<file path="src/rtl/mem_access_ctrl_if.sv">
// Memory-port controller bundle: control FSM request side,
// unified-memory side and captured instruction/data registers.
interface mem_access_ctrl_if;
    logic [31:0] addr;
    logic [31:0] wdata;
    logic        IorD;
    logic        MemRead;
    logic        MemWrite;
    logic        IRWrite;
    logic [31:0] mem_addr;
    logic [31:0] mem_wdata;
    logic        mem_re;
    logic        mem_we;
    logic [31:0] mem_rdata;
    logic        mem_ready;
    logic [31:0] instr;
    logic [31:0] mdr;
    logic        stall;
    logic        done;
    logic        bus_err;
    logic [1:0]  err_status;

    modport master (
        output addr, wdata, IorD, MemRead, MemWrite, IRWrite,
        output mem_rdata, mem_ready,
        input  mem_addr, mem_wdata, mem_re, mem_we,
        input  instr, mdr, stall, done, bus_err, err_status
    );

    modport slave (
        input  addr, wdata, IorD, MemRead, MemWrite, IRWrite,
        input  mem_rdata, mem_ready,
        output mem_addr, mem_wdata, mem_re, mem_we,
        output instr, mdr, stall, done, bus_err, err_status
    );
endinterface

</file>
<file path="src/rtl/mem_access_ctrl.sv">
// Multicycle memory-port controller behind the IorD mux: one word
// access with wait states, IR/MDR capture, misalign and timeout flags.
module mem_access_ctrl #(
    parameter int TIMEOUT_CYC = 255,
    parameter int CNT_W       = 8
) (
    input logic           clk,
    input logic           reset,
    mem_access_ctrl_if.slave bus
);

    typedef enum logic [1:0] {
        IDLE,
        ACCESS,
        DONE,
        ERR
    } state_t;

    localparam logic [CNT_W-1:0] TMO = CNT_W'(TIMEOUT_CYC);

    state_t           state;
    logic [CNT_W-1:0] cnt;
    logic [31:0]      addr_q;
    logic [31:0]      wdata_q;
    logic             iord_q;
    logic             irw_q;
    logic             re_q;
    logic             we_q;
    logic [31:0]      instr_q;
    logic [31:0]      mdr_q;
    logic             stall_q;
    logic             done_q;
    logic             berr_q;
    logic [1:0]       err_q;

    logic req_any;
    logic req_ok;

    assign req_any = bus.MemRead | bus.MemWrite;
    assign req_ok  = (bus.MemRead ^ bus.MemWrite)
                   && (bus.addr[1:0] == 2'b00);

    // Strobes are gated by reset so they fall in the reset cycle itself.
    assign bus.mem_re     = re_q & ~reset;
    assign bus.mem_we     = we_q & ~reset;
    assign bus.mem_addr   = addr_q;
    assign bus.mem_wdata  = wdata_q;
    assign bus.instr      = instr_q;
    assign bus.mdr        = mdr_q;
    assign bus.stall      = stall_q;
    assign bus.done       = done_q;
    assign bus.bus_err    = berr_q;
    assign bus.err_status = err_q;

    always_ff @(posedge clk) begin
        if (reset) begin
            state   <= IDLE;
            cnt     <= '0;
            addr_q  <= '0;
            wdata_q <= '0;
            iord_q  <= 1'b0;
            irw_q   <= 1'b0;
            re_q    <= 1'b0;
            we_q    <= 1'b0;
            instr_q <= '0;
            mdr_q   <= '0;
            stall_q <= 1'b0;
            done_q  <= 1'b0;
            berr_q  <= 1'b0;
            err_q   <= 2'b00;
        end else begin
            done_q <= 1'b0;
            berr_q <= 1'b0;
            unique case (state)
                IDLE: begin
                    if (req_ok) begin
                        addr_q  <= bus.addr;
                        wdata_q <= bus.wdata;
                        iord_q  <= bus.IorD;
                        irw_q   <= bus.IRWrite;
                        re_q    <= bus.MemRead;
                        we_q    <= bus.MemWrite;
                        cnt     <= '0;
                        stall_q <= 1'b1;
                        state   <= ACCESS;
                    end else if (req_any) begin
                        err_q[0] <= 1'b1;
                        berr_q   <= 1'b1;
                        state    <= ERR;
                    end
                end
                ACCESS: begin
                    // A ready on the final counted cycle still completes.
                    if (bus.mem_ready) begin
                        if (re_q && iord_q) begin
                            mdr_q <= bus.mem_rdata;
                        end else if (re_q && irw_q) begin
                            instr_q <= bus.mem_rdata;
                        end
                        re_q    <= 1'b0;
                        we_q    <= 1'b0;
                        stall_q <= 1'b0;
                        done_q  <= 1'b1;
                        state   <= DONE;
                    end else if (cnt == TMO) begin
                        err_q[1] <= 1'b1;
                        re_q     <= 1'b0;
                        we_q     <= 1'b0;
                        stall_q  <= 1'b0;
                        berr_q   <= 1'b1;
                        state    <= ERR;
                    end else begin
                        cnt <= cnt + 1'b1;
                    end
                end
                DONE: begin
                    state <= IDLE;
                end
                ERR: begin
                    state <= IDLE;
                end
                default: begin
                    state <= IDLE;
                end
            endcase
        end
    end

endmodule

</file>
<file path="src/flat_wrapper.sv">
// flat-port wrapper written by rule: the top's interface ports become plain ports
module mem_access_ctrl_flat 
#(
    parameter int TIMEOUT_CYC = 255,
    parameter int CNT_W       = 8
)
  (clk, reset, bus_addr, bus_wdata, bus_IorD, bus_MemRead, bus_MemWrite, bus_IRWrite, bus_mem_rdata, bus_mem_ready, bus_mem_addr, bus_mem_wdata, bus_mem_re, bus_mem_we, bus_instr, bus_mdr, bus_stall, bus_done, bus_bus_err, bus_err_status);
  mem_access_ctrl_if bus_i ();
  input logic clk;
  input logic reset;
  input wire logic [$bits(bus_i.addr)-1:0] bus_addr;
  input wire logic [$bits(bus_i.wdata)-1:0] bus_wdata;
  input wire logic [$bits(bus_i.IorD)-1:0] bus_IorD;
  input wire logic [$bits(bus_i.MemRead)-1:0] bus_MemRead;
  input wire logic [$bits(bus_i.MemWrite)-1:0] bus_MemWrite;
  input wire logic [$bits(bus_i.IRWrite)-1:0] bus_IRWrite;
  input wire logic [$bits(bus_i.mem_rdata)-1:0] bus_mem_rdata;
  input wire logic [$bits(bus_i.mem_ready)-1:0] bus_mem_ready;
  output wire logic [$bits(bus_i.mem_addr)-1:0] bus_mem_addr;
  output wire logic [$bits(bus_i.mem_wdata)-1:0] bus_mem_wdata;
  output wire logic [$bits(bus_i.mem_re)-1:0] bus_mem_re;
  output wire logic [$bits(bus_i.mem_we)-1:0] bus_mem_we;
  output wire logic [$bits(bus_i.instr)-1:0] bus_instr;
  output wire logic [$bits(bus_i.mdr)-1:0] bus_mdr;
  output wire logic [$bits(bus_i.stall)-1:0] bus_stall;
  output wire logic [$bits(bus_i.done)-1:0] bus_done;
  output wire logic [$bits(bus_i.bus_err)-1:0] bus_bus_err;
  output wire logic [$bits(bus_i.err_status)-1:0] bus_err_status;
  assign bus_i.addr = bus_addr;
  assign bus_i.wdata = bus_wdata;
  assign bus_i.IorD = bus_IorD;
  assign bus_i.MemRead = bus_MemRead;
  assign bus_i.MemWrite = bus_MemWrite;
  assign bus_i.IRWrite = bus_IRWrite;
  assign bus_i.mem_rdata = bus_mem_rdata;
  assign bus_i.mem_ready = bus_mem_ready;
  assign bus_mem_addr = bus_i.mem_addr;
  assign bus_mem_wdata = bus_i.mem_wdata;
  assign bus_mem_re = bus_i.mem_re;
  assign bus_mem_we = bus_i.mem_we;
  assign bus_instr = bus_i.instr;
  assign bus_mdr = bus_i.mdr;
  assign bus_stall = bus_i.stall;
  assign bus_done = bus_i.done;
  assign bus_bus_err = bus_i.bus_err;
  assign bus_err_status = bus_i.err_status;
  mem_access_ctrl #(.TIMEOUT_CYC(TIMEOUT_CYC), .CNT_W(CNT_W)) u_core (.clk(clk), .reset(reset), .bus(bus_i));
endmodule
</file>
<file path="config.mk">
export PLATFORM = ihp-sg13g2
export DESIGN_NAME = mem_access_ctrl_flat
export DESIGN_NICKNAME = d
export VERILOG_FILES = /design/src/rtl/mem_access_ctrl_if.sv /design/src/rtl/mem_access_ctrl.sv /design/src/flat_wrapper.sv
export SDC_FILE = /design/constraint.sdc
export NUM_CORES = 1
export LEC_CHECK = 0
export BUFFER_PORTS_ARGS = -buffer_cell sg13g2_buf_2
export CAP_MARGIN = 30
export CORE_MARGIN = 20
export CORE_UTILIZATION = 40
export CTS_BUF_LIST = sg13g2_buf_4 sg13g2_buf_8 sg13g2_buf_16
export CTS_CLUSTER_SIZE = 4
export DETAILED_ROUTE_END_ITERATION = 6
export HOLD_SLACK_MARGIN = 0.06
export PLACE_DENSITY = 0.7
export SLEW_MARGIN = 20
export SYNTH_ARGS = -nofsm -noshare
export SYNTH_HDL_FRONTEND = slang
export SYNTH_SLANG_ARGS = --single-unit
</file>
<file path="constraint.sdc">
create_clock -name clk -period 2.1 [get_ports clk]
set_clock_uncertainty 0.2 [all_clocks]
set_input_delay 0.315 -clock clk [delete_from_list [all_inputs] [get_ports clk]]
set_output_delay 0.315 -clock clk [all_outputs]
set_load 0.05 [all_outputs]
</file>
==> impl_metrics.json, run 1 <==
{
  "outcome": "finished, violations left",
  "violations": "max-fanout violations",
  "synth.most_common_cell": "nand2_1",
  "drv_slew": 0,
  "required_ns": 2.15,
  "p_leak_nw": 789,
  "setup_viol": 0,
  "post-synth-top-area-cell": "dfrbpq_1",
  "first_global_vias": 6593,
  "vias": 6363,
  "post-dp-hpwl_um": 22700,
  "synth_common_cells": "nand2_1, dfrbpq_1, a21oi_1",
  "finalCriticalPeriod_ns": 2.02,
  "ys_seq_area_share_pct": 60.6,
  "synth_top_area_share_pct": 60.6,
  "synthCells": 676,
  "core_sq_um": 28600,
  "synthFlopType": "dfrbpq_1",
  "wl_um": 31300,
  "clockBufferDepth": 3,
  "worst-path-max-fanout": 8,
  "ys_ff_latch": 147,
  "ant_nets": 0,
  "worst_pin_slew_ns": 0.293,
  "avgSynthCellArea_sq_um": 17.6,
  "min_period_over_period_pct": 96.4,
  "h-tree-depth": 5,
  "grt_use_total_pct": 9.10,
  "drt_iter0_drc": 263,
  "dieArea_sq_um": 45100,
  "yosysWarnings": 1,
  "row_count": 44,
  "clock_sinks": 147,
  "final_nets": 1340,
  "clk_pin_slew_ns": 0.03,
  "ioPinCount": 238,
  "hold_viol_final": 0,
  "grt_max_degree": 17,
  "cts_root_buf": "buf_8",
  "yosysUniqueCellTypes": 31,
  "dpl.cell_count": 1085,
  "drive_gt1_share_pct": 23.5,
  "drc": 0,
  "criticalPathCategory": "in -> reg",
  "first_pass_iters": 4,
  "critPathCaptureType": "flip-flop",
  "areaGrowthSynthToFinish_pct": 53.1,
  "cts_tree": "built",
  "cts_buffers": 49,
  "tapCellCount": 0,
  "grt_overflow": 0,
  "finalSetupTns_ns": 0,
  "clk_latency_ns": 0.37,
  "stdcell_count": 1248,
  "diodes": 0,
  "min_path_type": "reg -> reg",
  "initial_utilization_pct": 41.6,
  "cts_resized": 0,
  "synth_area_sq_um": 11900,
  "drv_fanout": 1,
  "cap_violations": 0,
  "maxSlewHeadroom_pct": 88.3,
  "arrival_ns": 2.07,
  "die_h_um": 212,
  "fmax_mhz": 494,
  "grt_pass1_wl_um": 46800,
  "wl_per_cell_um": 25.1,
  "io_buffers": 237,
  "p_per_area_nw_per_um2": 421,
  "ir_drop_v": 0.0169,
  "synth_area_leaders": "dfrbpq_1, nand2_1, a21oi_1, buf_8, nand2b_1",
  "antenna_found_initial": 0,
  "viasPerCell": 5.10,
  "place.gp.congestion": 0.588,
  "start_kind": "input port",
  "die_x_um": 212,
  "rsz0062_at_grt": "false"
}
## critical path, stage by stage
cell and delay [ns]:
dlygate4sd3_1 0.36, buf_2 0.10, xor2_1 0.18, and2_1 0.17
buf_1 0.19, buf_1 0.22, nand2_1 0.09, a21oi_1 0.07
dlygate4sd3_1 0.38
## area by class of cell
cell class | instances | area [sq um]
fillers | 1408 | 10400
flip-flops and latches | 147 | 7200
repair buffers | 415 | 4370
multi-input cells | 471 | 3940
clock buffers | 49 | 1500
tie cells | 147 | 1070
clock inverters | 13 | 70.8
inverters | 6 | 32.7
## routing by layer
layer / wire length, um / vias to the layer above / part of all wire, % / global-route usage, %
Metal1: - / 3322 / - / -
Metal2: 16600 / 2908 / 53 / 23.1
Metal3: 13900 / 133 / 44 / 14.3
Metal4: 788 / 0 / 2.5 / 0.0394
Metal5: 0 / - / 0 / 0
## where the power goes
part | internal (W) | switching (W)
clock | 0.00227 | 0.000993
sequential | 0.00387 | 0.0000233
combinational | 0.000222 | 0.000269
## layout by cell type, fill, tap and decap left out, drive strengths merged, types with 2 or more instances in the layout
cell type / synthesis / layout
nor4: 3 / 3
nand3: 3 / 3
nand2: 236 / 236
o21ai: 7 / 7
inv: 6 / 19
buf: 51 / 363
nand3b: 2 / 2
dfrbpq: 147 / 147
nand4: 5 / 5
and4: 2 / 2
tiehi: 1 / 147
a221oi: 5 / 5
nor2b: 6 / 6
and2: 7 / 7
nor2: 14 / 14
a21oi: 136 / 136
nand2b: 35 / 35
dlygate4sd3: 0 / 101
mux2: 2 / 2
nor3: 2 / 2
## cells by family (layout without fill, tap and decap cells)
kind of cell | count (synthesis) | count (layout) | share of synthesized area (%)
buffers and inverters | 57 | 483 | 6.14
and+or+nand+nor | 318 | 318 | 21.0
other | 1 | 147 | 0.0611
DFF | 147 | 147 | 60.6
muxes | 2 | 2 | 0.306
xor gates and xnor gates | 1 | 1 | 0.122
AOI/OAI and AO/OA | 150 | 150 | 11.7
## per-stage QoR
| step | hold slack (ns) | cell area (sq um) | total power [W] | utilization [%] | setup slack [ns] |
|---|---|---|---|---|---|
| finish | 0.0719 | 18200 | 0.00765 | 63.6 | 0.0756 |
| global route | 0.0788 | 18200 | 0.00787 | 63.6 | 0.0218 |
| CTS | 0.0743 | 18200 | 0.00768 | 63.6 | 0.125 |
| detailed placement | 0.0667 | 15000 | 0.00428 | 52.3 | 0.435 |
| global placement | 0.0657 | 15000 | 0.00427 | 52.3 | 0.478 |
| floorplan | 0.0717 | 12900 | 0.00413 | - | 0.682 |
## flip-flops by register name (all words and copies together) (netlist names)
| register | cells |
|---|---|
| u_core.re_q | 1 |
| u_core.bus.mdr | 32 |
| u_core.state | 2 |
| u_core.cnt | 8 |
| u_core.we_q | 1 |
| u_core.bus.stall | 1 |
| u_core.bus.err_status | 2 |
| u_core.irw_q | 1 |
| u_core.bus.mem_wdata | 32 |
| u_core.bus.bus_err | 1 |
| u_core.bus.mem_addr | 32 |
| u_core.bus.done | 1 |
| u_core.iord_q | 1 |
| u_core.bus.instr | 32 |
## timing repair
action | in CTS | in global routing
endpoints found under the hold margin | 130 | 0
setup buffers | 0 | 0
hold buffers | 101 | 0
## worst paths after layout
| kind | from | end | slack, ns | depth (start not counted) |
|---|---|---|---|---|
| setup reg to reg | u_core.state[0]$_SDFFE_PP0P_ | u_core.bus.mem_wdata[27]$_SDFFE_PP0P_ | 0.22 | 7 |
| setup / recovery | bus_MemRead | u_core.bus.mem_wdata[27]$_SDFFE_PP0P_ | 0.08 | 9 |
| hold / removal | u_core.bus.mem_addr[0]$_SDFFE_PP0P_ | u_core.bus.mem_addr[0]$_SDFFE_PP0P_ | 0.07 | 1 |
| hold reg to reg | u_core.bus.mem_addr[0]$_SDFFE_PP0P_ | u_core.bus.mem_addr[0]$_SDFFE_PP0P_ | 0.07 | 1 |
(Power assumes the default switching activity.)
==> inputs of run 2 (changes only) <==
- ABC_AREA: not set -> 1
- CORE_MARGIN: 20 -> not set
==> impl_metrics.json, run 2 <==
{
  "cp_top_family": "buffers and inverters",
  "dpl-instance-area_sq_um": 15100,
  "slowest_delay_ns": 0.40,
  "ioPinCount": 238,
  "place.gp.congestion": 0.563,
  "clock_sinks": 147,
  "maxSlewHeadroom_pct": 89.1,
  "io_buffers": 237,
  "outcome": "finished, violations left",
  "critical_path_buf_inv_count": 6,
  "min_period_over_period_pct": 87.5,
  "yosysWarnings": 1,
  "cpMostUsedCell": "dlygate4sd3_1",
  "worst-path-max-fanout": 8,
  "clk_pin_slew_ns": 0.02,
  "nFillCells": 1401,
  "clk_latency_ns": 0.36,
  "cts_resized": 0,
  "power_frac_clock_pct": 41.0,
  "synth_common_cells": "dfrbpq_1, inv_1, a21oi_1",
  "die_x_um": 206,
  "grt_overflow": 0,
  "synth_top_area_share_pct": 61.5,
  "synthCells": 696,
  "finalCriticalPeriod_ns": 1.84,
  "path_cells": "dlygate4sd3_1, buf_2, inv_1, buf_8, buf_1, nand2b_1, a221oi_1, dlygate4sd3_1",
  "p_leak_nw": 774,
  "final_nets": 1368,
  "combinationalPowerShare_pct": 9.0,
  "core_sq_um": 28300,
  "criticalPathCategory": "in -> reg",
  "tapCellCount": 0,
  "drv_fanout": 1,
  "hold_buffers": 103,
  "arrival_ns": 1.88,
  "die_h_um": 206,
  "start_kind": "input port",
  "cp.depth": 8,
  "final-seq-area_sq_um": 7200,
  "p_switching_w": 0.00145,
  "fmax_mhz": 544,
  "p_int_w": 0.00650,
  "wl_metal3_um": 10900,
  "wl_metal2_um": 17300,
  "hold_viol_final": 0,
  "finalSetupTns_ns": 0,
  "row_count": 44,
  "critPathCaptureType": "flip-flop",
  "violations": "max-fanout violations",
  "drive_gt1_share_pct": 24.7,
  "synth_area_sq_um": 11700,
  "post-synth-top-area-cell": "dfrbpq_1",
  "mostFrequentLayoutCell": "buf_2",
  "holdWs_ns": 0.0812,
  "cts_tree": "built",
  "areaGrowthSynthToFinish_pct": 56.5,
  "h-tree-depth": 5,
  "antenna_found_initial": 0,
  "drc": 0,
  "viasPerCell": 5.08,
  "cts_setup_buffers": 0,
  "crit_path_top_delay_cell": "dlygate4sd3_1",
  "grt_pass1_wl_um": 45700,
  "synth_area_leaders": "dfrbpq_1, a21oi_1, o21ai_1, inv_1, nand2_1",
  "ys_seq_area_share_pct": 61.5,
  "seqPwrFrac_pct": 50.0,
  "first_global_vias": 6738,
  "synthFlopType": "dfrbpq_1",
  "drt_iter0_drc": 361,
  "cts_root_buf": "buf_8",
  "yosysUniqueCellTypes": 23,
  "final_area_sq_um": 18300,
  "cts_buffers": 49,
  "dieArea_sq_um": 42500,
  "vias": 6486,
  "post-dp-hpwl_um": 21800,
  "ir_drop_v": 0.00558,
  "r2r_cells": 10,
  "wl_per_cell_um": 23.5,
  "min_path_cells": 2,
  "clockBufferDepth": 3,
  "grt_use_total_pct": 9.49,
  "worst_pin_slew_ns": 0.274,
  "wl_um": 30000,
  "grt_max_degree": 17,
  "cap_violations": 0,
  "ant_nets": 0,
  "wl_metal4_um": 1790,
  "setup_viol": 0,
  "drv_slew": 0,
  "required_ns": 2.15,
  "initial_utilization_pct": 41.3,
  "p_per_area_nw_per_um2": 434,
  "final_cell_mix": "buf_2, inv_1, dfrbpq_1, tiehi, a21oi_1",
  "first_pass_iters": 4,
  "avgSynthCellArea_sq_um": 16.8,
  "diodes": 0,
  "p_sw_share_pct": 18.2,
  "rsz0062_at_grt": "false",
  "multi_input_area_sq_um": 3180,
  "min_path_type": "reg -> reg",
  "ys_ff_latch": 147
}
[run 2: tightest hold or removal path, stage by stage, from the launching register on]
cell	delay [ns]
dfrbpq_1	0.17
inv_1	0.03
a21oi_1	0.05
[run 2: layout make-up]
| type | instances | share of cell area [%] |
|---|---|---|
| tie | 147 | 5.82 |
| multi-input combinational | 352 | 17.4 |
| sequential | 147 | 39.3 |
| inverter | 150 | 4.49 |
| clock buffer | 49 | 8.21 |
| timing repair buffer | 418 | 24.4 |
| clock inverter | 13 | 0.386 |
[run 2: cell families after synthesis]
family / after synthesis / share of synthesized area, %
buffers and inverters: 196 / 11.2
AOI/OAI and AO/OA: 267 / 20.8
DFF: 147 / 61.5
other: 1 / 0.0620
and+or+nand+nor: 85 / 6.39
[run 2: stage by stage]
stage                     power (W)  setup WS (ns)  instances  utilization [%]
final                       0.00795          0.262       1276             64.6
after global placement      0.00457          0.435       1111             53.2
after global routing        0.00821          0.160       1276             64.6
after floorplan             0.00437          0.830        842                -
after CTS                   0.00798          0.245       1276             64.6
after detailed placement    0.00458          0.394       1111             53.2
[run 2: per-layer routing]
metal | part of all wire (%) | track usage [%] | vias to the layer above
Metal1 | - | - | 3376
Metal2 | 58 | 25.8 | 2910
Metal3 | 36 | 12.6 | 198
Metal4 | 6.0 | 1.14 | 2
Metal5 | 0.020 | 0 | -
[run 2: power by group through the flow]
stage          Sequential, W  Combinational, W  Clock, W
2_1_floorplan        0.00414          0.000231         0
3_3_place_gp         0.00400          0.000571         0
3_5_place_dp         0.00401          0.000577         0
4_1_cts              0.00397          0.000700   0.00331
5_1_grt              0.00398          0.000774   0.00345
6_report             0.00397          0.000713   0.00326
[run 2: path summary, 6_finish.rpt]
path	from	end	slack, ns
max	reset	u_core.state[0]$_SDFFE_PP0P_	0.26
min	u_core.bus.instr[2]$_SDFFE_PP0P_	u_core.bus.instr[2]$_SDFFE_PP0P_	0.08
max reg2reg	u_core.state[0]$_SDFFE_PP0P_	u_core.bus.instr[15]$_SDFFE_PP0P_	0.51
min reg2reg	u_core.bus.instr[2]$_SDFFE_PP0P_	u_core.bus.instr[2]$_SDFFE_PP0P_	0.08
==> inputs of run 3 (changes only) <==
- CORE_MARGIN: not set -> 35
==> impl_metrics.json, run 3 (synthesized netlist as in run 2, its figures left out) <==
{
  "arrival_ns": 1.91,
  "start_kind": "flip-flop",
  "cap_violations": 0,
  "grt_overflow": 0,
  "h-tree-depth": 5,
  "cts_resized": 0,
  "rsz0062_at_grt": "false",
  "areaGrowthSynthToFinish_pct": 56.0,
  "criticalPathCategory": "reg -> reg",
  "hold_end": "u_core.bus.mdr[4]$_SDFFE_PP0P_",
  "drv_slew": 0,
  "slowest_delay_ns": 0.26,
  "die_h_um": 241,
  "r2r_cells": 9,
  "viasPerCell": 5.10,
  "drv_fanout": 1,
  "required_ns": 2.13,
  "final_cell_mix": "buf_2, inv_1, dfrbpq_1, tiehi, a21oi_1",
  "outcome": "finished, violations left",
  "worst_pin_slew_ns": 0.342,
  "place.gp.congestion": 0.548,
  "ir_drop_v": 0.00758,
  "drive_gt1_share_pct": 24.0,
  "r2r_slack_ns": 0.22,
  "dieArea_sq_um": 58100,
  "post-place-ws_ns": 0.307,
  "tapCellCount": 0,
  "path_cells": "inv_1, nor2_1, inv_2, nor3_2, nand3_1, buf_1, buf_1, buf_1, a21oi_1",
  "final_area_sq_um": 18300,
  "fmax_mhz": 532,
  "ant_nets": 0,
  "p_leak_nw": 787,
  "holdWs_ns": 0.0832,
  "cpMostUsedCell": "buf_1",
  "die_x_um": 241,
  "wl_um": 33900,
  "row_count": 44,
  "maxSlewHeadroom_pct": 86.4,
  "initial_utilization_pct": 41.2,
  "clk_pin_slew_ns": 0.03,
  "ioPinCount": 238,
  "cp_top_family": "buffers and inverters",
  "hold_viol_final": 0,
  "finalCriticalPeriod_ns": 1.88,
  "cts_tree": "built",
  "core_sq_um": 28400,
  "crit_path_top_delay_cell": "nand3_1",
  "worst_slack_ns": 0.222,
  "grt_max_degree": 17,
  "wl_per_cell_um": 26.5,
  "grt_pass1_wl_um": 49400,
  "setup_viol": 0,
  "r2r_start": "u_core.state[0]$_SDFFE_PP0P_",
  "clk_latency_ns": 0.37,
  "p_per_area_nw_per_um2": 436,
  "drc": 0,
  "post-dp-hpwl_um": 25800,
  "final_nets": 1368,
  "clockBufferDepth": 3,
  "min_path_type": "reg -> reg",
  "violations": "max-fanout violations",
  "hp-start": "u_core.bus.mdr[4]$_SDFFE_PP0P_",
  "clock_sinks": 147,
  "cts_buffers": 49,
  "power.total_w": 0.00796,
  "first_pass_iters": 4,
  "diodes": 0,
  "grt_use_total_pct": 7.59,
  "antenna_found_initial": 0,
  "drt_iter0_drc": 410,
  "critPathCaptureType": "flip-flop",
  "io_buffers": 237,
  "min_path_cells": 2,
  "first_global_vias": 6622,
  "mostFrequentLayoutCell": "buf_2",
  "dpl-instance-area_sq_um": 15000,
  "rr_endpoint": "u_core.bus.instr[7]$_SDFFE_PP0P_",
  "min_period_over_period_pct": 89.4,
  "vias": 6503,
  "cts_root_buf": "buf_8",
  "worst-path-max-fanout": 8,
  "finalSetupTns_ns": 0,
  "critical_path_buf_inv_count": 5
}
## run 3: cell count changes in the layout (fill, tap and decap cells not counted), sizes merged
cell | previous run | this run
buf | 364 | 366
dlygate4sd3 | 103 | 101
## run 3: area by class of cell
cell class              count  area, sq um
fillers                  1395        10200
inverters                 150          822
multi-input cells         352         3180
flip-flops and latches    147         7200
repair buffers            418         4410
clock buffers              49         1500
tie cells                 147         1070
clock inverters            13         70.8
## run 3: timing repair
item | 4_1_cts | 5_1_grt
hold buffers | 101 | 0
setup buffers | 0 | 0
hold endpoints to repair | 138 | 0
## run 3: worst reg2reg max path: stages (launching register included)
cell	delay, ns
dfrbpq_1	0.20
inv_1	0.05
nor2_1	0.23
inv_2	0.13
nor3_2	0.13
nand3_1	0.26
buf_1	0.17
buf_1	0.16
buf_1	0.11
a21oi_1	0.11
## run 3: worst max path at each step
stage | depth (start not counted) | startpoint | slack, ns | end
2_1_floorplan | 12 | bus_MemRead | 0.83 | u_core.cnt[3]$_SDFFE_PP0P_
3_3_place_gp | 10 | bus_MemRead | 0.36 | u_core.bus.mem_addr[8]$_SDFFE_PP0P_
3_5_place_dp | 10 | bus_MemRead | 0.31 | u_core.bus.mem_wdata[16]$_SDFFE_PP0P_
4_1_cts | 9 | u_core.state[0]$_SDFFE_PP0P_ | 0.28 | u_core.bus.instr[6]$_SDFFE_PP0P_
5_1_grt | 9 | u_core.state[0]$_SDFFE_PP0P_ | 0.06 | u_core.bus.instr[7]$_SDFFE_PP0P_
6_report | 9 | u_core.state[0]$_SDFFE_PP0P_ | 0.22 | u_core.bus.instr[7]$_SDFFE_PP0P_
## run 3: metal layers
| metal | GRT usage, % | routed length [um] | vias up |
|---|---|---|---|
| Metal3 | 9.93 | 12300 | 170 |
| Metal5 | 0 | 0 | - |
| Metal2 | 21.4 | 20400 | 2958 |
| Metal1 | - | - | 3375 |
| Metal4 | 0.258 | 1100 | 0 |
## run 3: metrics by stage
| step | util, % | std cells |
|---|---|---|
| final | 64.2 | 1276 |
| after global routing | 64.2 | 1276 |
| after CTS | 64.2 | 1276 |
| after detailed placement | 52.9 | 1113 |
| after global placement | 52.9 | 1112 |
| after floorplan | - | 842 |
## run 3: report_power, final
part | internal [W] | total (W) | switching (W)
Sequential | 0.00394 | 0.00397 | 0.0000342
Clock | 0.00227 | 0.00327 | 0.000991
Combinational | 0.000283 | 0.000718 | 0.000434
Total | 0.00650 | 0.00796 | 0.00146
